==> config.mk <==
export PLATFORM = asap7
export DESIGN_NAME = cfg_bus_arb
export DESIGN_NICKNAME = d
export VERILOG_FILES = /design/src/rtl/cfg_bus_arb.sv
export SDC_FILE = /design/constraint.sdc
export NUM_CORES = 1
export LEC_CHECK = 0
export ABC_AREA = 0
export BUFFER_PORTS_ARGS = -buffer_cell BUFx2_ASAP7_75t_R
export CAP_MARGIN = 20
export CORE_MARGIN = 1
export CORE_UTILIZATION = 30
export CORNER = TC
export CTS_CLUSTER_SIZE = 25
export DETAILED_ROUTE_END_ITERATION = 7
export GPL_ROUTABILITY_DRIVEN = 1
export HOLD_SLACK_MARGIN = 15.0
export PLACE_DENSITY = 0.53
export SLEW_MARGIN = 20
export SYNTH_ARGS = -nofsm -noshare
export SYNTH_HDL_FRONTEND = slang
export SYNTH_SLANG_ARGS = --single-unit
==> constraint.sdc <==
# times in ps, capacitances in fF
create_clock -name i_apb_clk -period 865 [get_ports i_apb_clk]
set_clock_uncertainty 15 [all_clocks]
set_input_delay 129.75 -clock i_apb_clk [delete_from_list [all_inputs] [get_ports i_apb_clk]]
set_output_delay 129.75 -clock i_apb_clk [all_outputs]
set_load 2 [all_outputs]
==> src/rtl/cfg_bus_arb.sv <==
// cfg_bus_arb: two-requester round-robin arbiter in front of a simple
// config bus (one write strobe, one read strobe with a read-valid return).
// Optional read timeout is compiled in when CFG_ARB_TIMEOUT_EN is defined;
// without it the arbiter waits in RD indefinitely and the err outputs are 0.
module cfg_bus_arb #(
  parameter int CFG_DATA_WIDTH = 32,
  parameter int CFG_ADDR_WIDTH = 32,
  parameter int RD_TIMEOUT     = 255
) (
  input  logic                      i_apb_clk,
  input  logic                      i_apb_rst,
  // requester 0
  input  logic                      i_m0_req,
  input  logic                      i_m0_wr,
  input  logic [CFG_ADDR_WIDTH-1:0] i_m0_addr,
  input  logic [CFG_DATA_WIDTH-1:0] i_m0_wr_data,
  output logic                      o_m0_done,
  output logic [CFG_DATA_WIDTH-1:0] o_m0_rd_data,
  output logic                      o_m0_err,
  // requester 1
  input  logic                      i_m1_req,
  input  logic                      i_m1_wr,
  input  logic [CFG_ADDR_WIDTH-1:0] i_m1_addr,
  input  logic [CFG_DATA_WIDTH-1:0] i_m1_wr_data,
  output logic                      o_m1_done,
  output logic [CFG_DATA_WIDTH-1:0] o_m1_rd_data,
  output logic                      o_m1_err,
  // downstream config bus
  output logic                      o_cfg_wr_en,
  output logic [CFG_ADDR_WIDTH-1:0] o_cfg_addr,
  output logic [CFG_DATA_WIDTH-1:0] o_cfg_wr_data,
  output logic                      o_cfg_rd_en,
  input  logic                      i_cfg_rd_vld,
  input  logic [CFG_DATA_WIDTH-1:0] i_cfg_rd_data,
  output logic                      o_busy
);

  typedef enum logic [1:0] {
    IDLE = 2'd0,
    WR   = 2'd1,
    RD   = 2'd2,
    RESP = 2'd3
  } state_t;

  state_t state_reg;
  logic   grant_reg;       // requester owning the current transaction
  logic   last_grant_reg;  // requester granted most recently

  logic                      grant_sel;
  logic                      sel_wr;
  logic [CFG_ADDR_WIDTH-1:0] sel_addr;
  logic [CFG_DATA_WIDTH-1:0] sel_wr_data;

  logic                      resp_fire;
  logic [CFG_DATA_WIDTH-1:0] resp_data;
  logic                      resp_err;

`ifdef CFG_ARB_TIMEOUT_EN
  localparam logic [15:0] TO_LIMIT = 16'(RD_TIMEOUT);
  logic [15:0] cnt_reg;    // number of RD cycles elapsed, 1 in the first
  logic        m0_err_reg;
  logic        m1_err_reg;
  assign o_m0_err = m0_err_reg;
  assign o_m1_err = m1_err_reg;
`else
  assign o_m0_err = 1'b0;
  assign o_m1_err = 1'b0;
`endif

  // Round-robin pick: a lone request wins, a tie goes to the one not granted last
  always_comb begin
    grant_sel   = (i_m0_req && i_m1_req) ? ~last_grant_reg : i_m1_req;
    sel_wr      = grant_sel ? i_m1_wr      : i_m0_wr;
    sel_addr    = grant_sel ? i_m1_addr    : i_m0_addr;
    sel_wr_data = grant_sel ? i_m1_wr_data : i_m0_wr_data;
  end

  // Decide whether the current transaction completes this cycle and with what result
  always_comb begin
    resp_fire = 1'b0;
    resp_data = '0;
    resp_err  = 1'b0;
    case (state_reg)
      WR: resp_fire = 1'b1;
      RD: begin
        if (i_cfg_rd_vld) begin
          resp_fire = 1'b1;
          resp_data = i_cfg_rd_data;
        end
`ifdef CFG_ARB_TIMEOUT_EN
        else if (cnt_reg == TO_LIMIT) begin
          resp_fire = 1'b1;
          resp_err  = 1'b1;
        end
`endif
      end
      default: ;
    endcase
  end

  // Arbiter FSM with all outputs registered
  always_ff @(posedge i_apb_clk or posedge i_apb_rst) begin
    if (i_apb_rst) begin
      state_reg      <= IDLE;
      grant_reg      <= 1'b0;
      last_grant_reg <= 1'b1;
      o_cfg_wr_en    <= 1'b0;
      o_cfg_rd_en    <= 1'b0;
      o_cfg_addr     <= '0;
      o_cfg_wr_data  <= '0;
      o_busy         <= 1'b0;
      o_m0_done      <= 1'b0;
      o_m1_done      <= 1'b0;
      o_m0_rd_data   <= '0;
      o_m1_rd_data   <= '0;
`ifdef CFG_ARB_TIMEOUT_EN
      cnt_reg        <= '0;
      m0_err_reg     <= 1'b0;
      m1_err_reg     <= 1'b0;
`endif
    end else begin
      o_cfg_wr_en <= 1'b0;
      o_cfg_rd_en <= 1'b0;
      o_m0_done   <= 1'b0;
      o_m1_done   <= 1'b0;
`ifdef CFG_ARB_TIMEOUT_EN
      if (state_reg == RD) begin
        cnt_reg <= cnt_reg + 16'd1;
      end
`endif
      case (state_reg)
        IDLE: begin
          if (i_m0_req || i_m1_req) begin
            grant_reg      <= grant_sel;
            last_grant_reg <= grant_sel;
            o_cfg_addr     <= sel_addr;
            o_cfg_wr_data  <= sel_wr_data;
            o_busy         <= 1'b1;
`ifdef CFG_ARB_TIMEOUT_EN
            cnt_reg        <= 16'd1;
`endif
            if (sel_wr) begin
              state_reg   <= WR;
              o_cfg_wr_en <= 1'b1;
            end else begin
              state_reg   <= RD;
              o_cfg_rd_en <= 1'b1;
            end
          end
        end
        WR, RD: begin
          if (resp_fire) begin
            state_reg <= RESP;
            if (grant_reg) begin
              o_m1_done    <= 1'b1;
              o_m1_rd_data <= resp_data;
`ifdef CFG_ARB_TIMEOUT_EN
              m1_err_reg   <= resp_err;
`endif
            end else begin
              o_m0_done    <= 1'b1;
              o_m0_rd_data <= resp_data;
`ifdef CFG_ARB_TIMEOUT_EN
              m0_err_reg   <= resp_err;
`endif
            end
          end
        end
        RESP: begin
          state_reg <= IDLE;
          o_busy    <= 1'b0;
        end
        default: state_reg <= IDLE;
      endcase
    end
  end

`ifndef CFG_ARB_TIMEOUT_EN
  // Error result only exists when the timeout is compiled in
  logic unused_err;
  assign unused_err = resp_err;
`endif

endmodule
== Word level (Yosys, flattened, before mapping) ==
Cells that the tools add are included.

* Bitwise gates (word level): 2
* Eq/ne operators: 5
* Magnitude comparators: 0
* $add $sub $neg: 0
* Div/mod/pow operators: 0
* $mul: 0
* Shift-type cells: 0
* Multiplexer cells: 26
* Reduce and logical (&&, ||, !) cells: 10

{| class="wikitable"
|+ Operator list
! cell !! number
|-
| 32-bit 2-to-1 mux || 4
|-
| 1-bit 2-to-1 mux || 16
|-
| 2-bit 2-to-1 mux || 3
|-
| 2-bit one-hot mux with 3 select lines || 1
|-
| 2-bit AND reduction || 3
|-
| 3-bit AND reduction || 2
|-
| 2-bit equality test (second input constant) || 2
|-
| 2-bit inequality test (second input constant) || 2
|-
| 1-bit one-hot mux with 2 select lines || 2
|-
| 2-bit by 1-bit equality test with 1-bit output (second input constant) || 1
|-
| 2-bit logical NOT || 1
|-
| 1-bit inverter || 2
|-
| 2-bit nonzero test || 1
|-
| 2-bit OR reduction || 1
|-
| 1-bit logical AND || 1
|-
| 1-bit logical OR || 1
|}

* Latch bits: 0
* Bits in registers: 137
* Memories: 0
* ROM bits: 0
* Memory bits (writable): 0
* Word-level logic and storage cells: 55
* Input port bits: 167

== Depth between registers and ports, before layout ==
Gate-level depths: netlist of the first run.

* Depth after elaboration: 6
* Mapped depth: 7
* Gate-level depth less buffers: 4

== Worst setup path before layout of the first run ==
No wires, ideal clock.

* Path type: in2reg
* From: input i_m0_req
* To: register o_cfg_wr_data[10]
* Buffers on the path: 2
* Arrival time: 264.1 ps
* Stages: 5
* Required time: 831.2 ps
* Path slack: 567.1 ps
* Path through: OR2x2 > AND3x1 > BUFx3 > BUFx2 > OA22x2

* Cells in the longest elaborated chain, start to end: 3
* Elaborated cells on any way between the ends: 5

{| class="wikitable"
|+ Ends and longest elaborated chain
! element !! RTL line !! RTL
|-
| start: declaration || 13 || <nowiki>input logic i_m0_req,</nowiki>
|-
| 1-bit logical AND || 72 || <nowiki>grant_sel = (i_m0_req && i_m1_req) ? ~last_grant_reg : i_m1_req;</nowiki>
|-
| 1-bit 2-to-1 mux || 72 ||
|-
| 32-bit 2-to-1 mux || 75 || <nowiki>sel_wr_data = grant_sel ? i_m1_wr_data : i_m0_wr_data;</nowiki>
|-
| end signal: assignment || 137 || <nowiki>o_cfg_wr_data <= sel_wr_data;</nowiki>
|-
| end: declaration || 31 || <nowiki>output logic [CFG_DATA_WIDTH-1:0] o_cfg_wr_data,</nowiki>
|}

Several ways; a longest one is shown, not always the timed one.
A chain may end at the register's enable or synchronous reset.

== Final worst setup path of the first run ==
* From: register state_reg[0]
* To: register o_m1_rd_data[5]

* Cells in the longest elaborated chain, start to end: 3
* Elaborated cells on any way between the ends: 6

{| class="wikitable"
|+ Ends and longest elaborated chain
! element !! RTL line !! RTL
|-
| start: declaration || 45 || <nowiki>state_t state_reg;</nowiki>
|-
| start signal: assignment || 104 || <nowiki>state_reg <= IDLE;</nowiki>
|-
| start signal: assignment || 143 || <nowiki>state_reg <= WR;</nowiki>
|-
| start signal: assignment || 146 || <nowiki>state_reg <= RD;</nowiki>
|-
| 2-bit equality test / 2-bit by 1-bit equality test with 1-bit output (equally long branches) || 83, 131 ||
|-
| 1-bit one-hot mux with 2 select lines / 2-bit OR reduction (equally long branches) || 83, 131 ||
|-
| 3-bit AND reduction (no line) || n/a ||
|-
| end signal: assignment || 156 || <nowiki>o_m1_rd_data <= resp_data;</nowiki>
|-
| end: declaration || 26 || <nowiki>output logic [CFG_DATA_WIDTH-1:0] o_m1_rd_data,</nowiki>
|}

Several ways; a longest one is shown, not always the timed one.

==> summary.md, run 1 <==
| Metric | Value |
|---|---|
| Initial drt markers | `122` |
| Slew at the pin with the worst max-slew slack | `238 ps` |
| Final WS setup | `459 ps` |
| Detail Route Antenna Nets | `0` |
| IO Count | `302` |
| Largest family of logic cells by synthesized area | `compound AO/OA/AOI/OAI gates` |
| Yosys cell types | `23` |
| Status | `finished clean` |
| Place WS | `400 ps` |
| CP Capture Type | `flip-flop` |
| Reg clk slew, reported paths | `16 ps` |
| CP Data Arrival Time | `454 ps` |
| Diodes inserted | `0` |
| Flops & latches, synth | `137` |
| Drt first pass iters | `4` |
| Placed Instances | `1236` |
| H-tree levels | `4` |
| Leak | `93.4 nW` |
| CP top delay family | `compound AO/OA/AOI/OAI gates` |
| DRC Markers | `0` |
| Number of clock buffers inserted by TritonCTS | `17` |
| Final Cell Area | `134 sq um` |
| Cell chain of the critical path | `NAND2x1, OR2x2, AOI21x1, BUFx3, OAI21x1` |
| Final Hold Fails | `0` |
| CP max FO | `34` |
| Post CTS Setup Buffer Count | `0` |
| Dpl hpwl | `1960 microns` |
| Post-Syn Area | `100 sq um` |
| Mean Syn Cell Area | `0.141 sq um` |
| Root Driver | `BUFx4` |
| Worst path max stage delay | `85 ps` |
| XOR/XNOR Fraction of Synth Area | `0` |
| Finished Layout Cells | `1273` |
| Setup TNS | `0 ps` |
| Area share of fa/ha/maj cells after synthesis | `0` |
| Port bufs | `299` |
| Cts repair resizes | `0` |
| Final Cycle Share | `0.469` |
| Total track usage | `0.0810` |
| Normalized max-slew margin | `0.257` |
| Fill count | `1785` |
| Hold-fix buffers, CTS | `0` |
| Worst hold path class | `reg -> reg` |
| Yosys warns | `1` |
| Via count | `7768` |
| Share of cells above drive strength 1 | `0.427` |
| Nets | `1294` |
| Multi-input logic area | `35.4 sq um` |
| Post-layout min period | `406 ps` |
| DP Area | `128 sq um` |
| RSZ-0062 raised after global routing | `false` |
| Area delta synth->final | `34.2%` |
| CP Buf/Inv Count | `1` |
| Clock sink count | `137` |
| Drt wl/cell | `2.15 microns` |
| Cells after synthesis | `711` |
| Routed vias/inst | `6.10` |
| PD cells | `7330 nW/um^2` |
| Register area | `51.9 sq um` |
| WL final | `2730 microns` |
| Slowest-stage cell, CP | `AOI21x1` |
| Total die area | `410 sq um` |
| CP Class | `reg -> reg` |
| Worst-Skew Late Latency | `85 ps` |
| Width of the die | `20.3 microns` |
| Max rail drop VDD | `1.45 mV` |
| Peak Freq | `2460 MHz` |
| CTS tree | `built` |
| Largest net degree at the start of global routing | `74` |
| First-pass GRT wire length | `4130 microns` |
| Overflow after GRT | `0` |
| Final GP Congestion | `0.564` |
| Max-cap violations | `0` |
| Starting Density | `0.304` |
| CORE AREA | `329 sq um` |
| Max-slew violations | `0` |
| Compound-Gate Fraction of Synth Area | `0.229` |
| Register area share after synthesis | `0.520` |
| Startpoint types | `flip-flop` |
| Num rows | `67` |
| Simple-gate share of the synthesized area | `0.126` |
| CP required | `913 ps` |
| Final setup fails | `0` |
| Vias in the first global route | `7656` |
| Max clock buf depth | `2` |
| Vert. Die Dim | `20.3 microns` |
==> kinds of logic (layout without fill, tap and decap cells) <==
group	Yosys count	count (layout)
buffers and inverters	223	514
AO/OA/AOI/OAI	206	206
flip-flops	137	137
other	2	139
AND/OR/NAND/NOR	143	143
==> final timing paths <==
path,startpoint,end,slack [ps],cells past startpoint
min in group asynchronous,i_apb_rst,o_cfg_addr[1]$_DFFE_PP0P_,46,2
max in group asynchronous,i_apb_rst,o_m0_done$_DFF_PP0_,560,3
hold / removal,o_m1_rd_data[30]$_DFFE_PP0P_,o_m1_rd_data[30]$_DFFE_PP0P_,41,1
setup reg to reg,state_reg[0]$_DFFE_PP0P_,o_m1_rd_data[5]$_DFFE_PP0P_,459,5
hold reg to reg,o_m1_rd_data[30]$_DFFE_PP0P_,o_m1_rd_data[30]$_DFFE_PP0P_,41,1
setup / recovery,state_reg[0]$_DFFE_PP0P_,o_m1_rd_data[5]$_DFFE_PP0P_,459,5
==> cell usage in the layout, fill, tap and decap left out, drive strengths merged <==
cell type / n
BUF: 334
TIEHI: 137
OA22: 64
OAI21: 32
AND2: 67
AOI21: 1
OR2: 4
OA21: 2
OA211: 2
TIELO: 2
INV: 180
AND3: 33
AO32: 1
DFFASRHQN: 137
OR3: 32
NOR2: 2
AO21: 104
NAND2: 5
==> cell usage after synthesis <==
cell type / number / area, sq um
OR2x2: 4 / 0.350
INVx1: 172 / 7.52
AO32x1: 1 / 0.117
NAND2x2: 1 / 0.146
BUFx6f: 9 / 1.31
DFFASRHQNx1: 137 / 51.9
NOR2x1: 2 / 0.175
TIELOx1: 1 / 0.0437
BUFx3: 3 / 0.262
AND2x2: 67 / 5.86
AO21x1: 102 / 8.92
BUFx2: 36 / 2.62
OA21x2: 2 / 0.204
OA22x2: 64 / 9.33
AND3x1: 33 / 2.89
AO21x2: 2 / 0.204
OA211x2: 2 / 0.233
TIEHIx1: 1 / 0.0437
NAND2x1: 4 / 0.350
OAI21x1: 32 / 3.73
OR3x1: 32 / 2.80
AOI21x1: 1 / 0.117
BUFx12f: 3 / 0.787
==> metal layers <==
| layer | wire length (microns) | vias to the layer above | global-route usage |
|---|---|---|---|
| M2 | 1010 | 4091 | 0.169 |
| M3 | 1130 | 546 | 0.138 |
| M4 | 398 | 181 | 0.0579 |
| M5 | 195 | 0 | 0.0387 |
| M6 | 0 | 0 | 0 |
| M7 | 0 | - | 0 |
| M1 | - | 2950 | - |
==> report_power, final <==
group          internal (mW)  switching [mW]
registers              0.305          0.0363
logic                  0.215           0.238
clock network          0.110          0.0794
==> cell type report <==
class | count | share of cell area
timing repair buffer | 311 | 0.179
multi-input combinational | 349 | 0.264
tie | 139 | 0.0453
clock inverter | 8 | 0.00532
tap | 134 | 0.0291
clock buffer | 23 | 0.0334
sequential | 137 | 0.387
inverter | 172 | 0.0564
==> per-stage QoR <==
stage / util / hold WS (ps) / total power [mW]
2_1_floorplan: - / 39.8 / 0.673
3_3_place_gp: 0.386 / 41.7 / 0.795
3_5_place_dp: 0.388 / 42.2 / 0.798
4_1_cts: 0.404 / 41.9 / 0.989
5_1_grt: 0.408 / 42.3 / 1.02
6_report: 0.408 / 41.3 / 0.984
(Power assumes the default switching activity.)
==> inputs of run 2 (changes only) <==
Clock period 865 ps to 425 ps, I/O delays scaled along.
==> run 2 against run 1 <==
Utilization rose by 4.3 points. Non-clock buffer count rose by 207. Cell count rose by 16%. Fmax rose by 21%. Combinational power rose by 130%. First-iteration DRC count rose by 82%. Critical path depth rose by 1. Design area rose by 11%. Critical path type unchanged.
==> summary.md, run 2 (synthesis gave the netlist of run 1 again) <==
| Metric | Value |
|---|---|
| Dpl hpwl | `2040 microns` |
| CP Capture Type | `flip-flop` |
| Commonest non-fill, non-tap cell in the layout | `BUFx2` |
| M3 wire length | `1320 microns` |
| Worst hold path class | `in -> async` |
| CORE AREA | `329 sq um` |
| Startpoint types | `flip-flop` |
| Status | `finished clean` |
| Starting Density | `0.304` |
| Drt wl/cell | `1.95 microns` |
| Hold-fix buffers, CTS | `201` |
| CP Data Arrival Time | `386 ps` |
| Clock share of power | `0.178` |
| Final Cell Area | `148 sq um` |
| Max-slew violations | `0` |
| Combinational group share of total power | `0.497` |
| Largest net degree at the start of global routing | `73` |
| R2r endpoint | `o_cfg_addr[13]$_DFFE_PP0P_` |
| H-tree levels | `4` |
| First-pass GRT wire length | `4510 microns` |
| Port bufs | `299` |
| Overflow after GRT | `0` |
| Cell chain of the critical path | `NAND2x2, AO21x2, BUFx3, AO21x1, OA22x2, BUFx2` |
| PD cells | `14400 nW/um^2` |
| Diodes inserted | `0` |
| Setup crit start | `state_reg[1]$_DFFE_PP0P_` |
| Max rail drop VDD | `3.11 mV` |
| Root Driver | `BUFx4` |
| Peak Freq | `2990 MHz` |
| Worst path max stage delay | `86 ps` |
| Drt first pass iters | `3` |
| Psw | `758 uW` |
| Cell count of the worst reg-to-reg path | `6` |
| Routed vias/inst | `5.90` |
| CTS tree | `built` |
| IO Count | `302` |
| Num rows | `67` |
| Vias in the first global route | `8846` |
| RR Startpoint | `state_reg[1]$_DFFE_PP0P_` |
| Leak | `106 nW` |
| Nets | `1501` |
| CP required | `476 ps` |
| Vert. Die Dim | `20.3 microns` |
| Most frequent cells in the layout | `BUFx2, INVx1, DFFASRHQNx1, TIEHIx1, AO21x1` |
| Slowest-stage cell, CP | `DFFASRHQNx1` |
| Cell-internal power | `1.38 mW` |
| Via count | `8744` |
| CP max FO | `30` |
| Cts repair resizes | `0` |
| Total track usage | `0.0868` |
| CP endpoint | `o_cfg_addr[13]$_DFFE_PP0P_` |
| Clock sink count | `137` |
| Wl on M2 | `1060 microns` |
| Post-layout min period | `335 ps` |
| Worst-Skew Late Latency | `84 ps` |
| Area delta synth->final | `48.5%` |
| Normalized max-slew margin | `0.346` |
| Max clock buf depth | `2` |
| Final GP Congestion | `0.564` |
| Setup TNS | `0 ps` |
| DRC Markers | `0` |
| Detail Route Antenna Nets | `0` |
| Slew at the pin with the worst max-slew slack | `209 ps` |
| M4 wire len | `357 microns` |
| WL final | `2890 microns` |
| Share of cells above drive strength 1 | `0.515` |
| Reg clk slew, reported paths | `16 ps` |
| Number of clock buffers inserted by TritonCTS | `17` |
| RSZ-0062 raised after global routing | `false` |
| Post CTS Setup Buffer Count | `0` |
| Switching share of total power | `0.355` |
| Final Cycle Share | `0.788` |
| Total die area | `410 sq um` |
| R2R setup slack | `90 ps` |
| Width of the die | `20.3 microns` |
| CP Class | `reg -> reg` |
| Final setup fails | `0` |
| Max-cap violations | `0` |
| Sequential share of power | `0.325` |
| DP Area | `128 sq um` |
| Final Hold Fails | `0` |
| Initial drt markers | `222` |
run 2: changes by cell type in the layout (fill, tap and decap cells not counted), sizes merged:
cell  previous run  this run
BUF            334       541
INV            180       181
run 2: worst min-delay path by stage:
stage | slack [ps] | startpoint | end
final | 22 | i_apb_rst | o_m0_done$_DFF_PP0_
after global routing | 16 | i_m1_addr[23] | o_cfg_addr[23]$_DFFE_PP0P_
after CTS | 15 | i_m1_req | o_cfg_rd_en$_DFF_PP0_
after detailed placement | 42 | o_m1_rd_data[28]$_DFFE_PP0P_ | o_m1_rd_data[28]$_DFFE_PP0P_
after global placement | 41 | o_m1_rd_data[13]$_DFFE_PP0P_ | o_m1_rd_data[13]$_DFFE_PP0P_
after floorplan | 40 | o_m1_rd_data[0]$_DFFE_PP0P_ | o_m1_rd_data[0]$_DFFE_PP0P_
run 2: routing by layer:
metal / vias to the layer above / part of all wire / GRT usage
M2: 4690 / 0.37 / 0.177
M1: 3365 / - / -
M5: 2 / 0.055 / 0.0318
M4: 163 / 0.12 / 0.0526
M7: - / 0 / 0
M6: 0 / 0 / 0
M3: 524 / 0.46 / 0.166
run 2: through the flow:
| step | worst slack [ps] | util | power (mW) | hold slack [ps] | instances |
|---|---|---|---|---|---|
| 2_1_floorplan | 84.6 | - | 1.37 | 39.8 | 848 |
| 3_3_place_gp | 114 | 0.390 | 1.62 | 41.2 | 1245 |
| 3_5_place_dp | 112 | 0.390 | 1.63 | 41.6 | 1245 |
| 4_1_cts | 93.6 | 0.450 | 2.15 | 15.5 | 1478 |
| 5_1_grt | 80.6 | 0.451 | 2.22 | 16.5 | 1481 |
| 6_report | 90.3 | 0.451 | 2.13 | 22.5 | 1481 |
run 2: worst max-delay path, delay by kind of cell, from the launching register on:
family / cells / cell delay [ps]
buffers and inverters: 2 / 69
and+or+nand+nor: 1 / 27
AOI/OAI and AO/OA: 3 / 112
DFF: 1 / 86
run 2: area by class of cell:
cell class | count | area (sq um)
Sequential cell | 137 | 51.9
Inverter | 172 | 7.57
Fill cell | 1806 | 181
Timing Repair Buffer | 518 | 38.4
Tie cell | 139 | 6.08
Tap cell | 134 | 3.91
Clock inverter | 9 | 0.758
Clock buffer | 23 | 4.34
Multi-Input combinational cell | 349 | 35.4
run 2: power by group through the flow:
stage	Combinational, mW	Clock (mW)	Sequential [mW]
finish	1.06	0.380	0.693
floorplan	0.677	0	0.692
CTS	1.07	0.387	0.695
global route	1.12	0.399	0.703
global placement	0.923	0	0.701
detailed placement	0.923	0	0.703
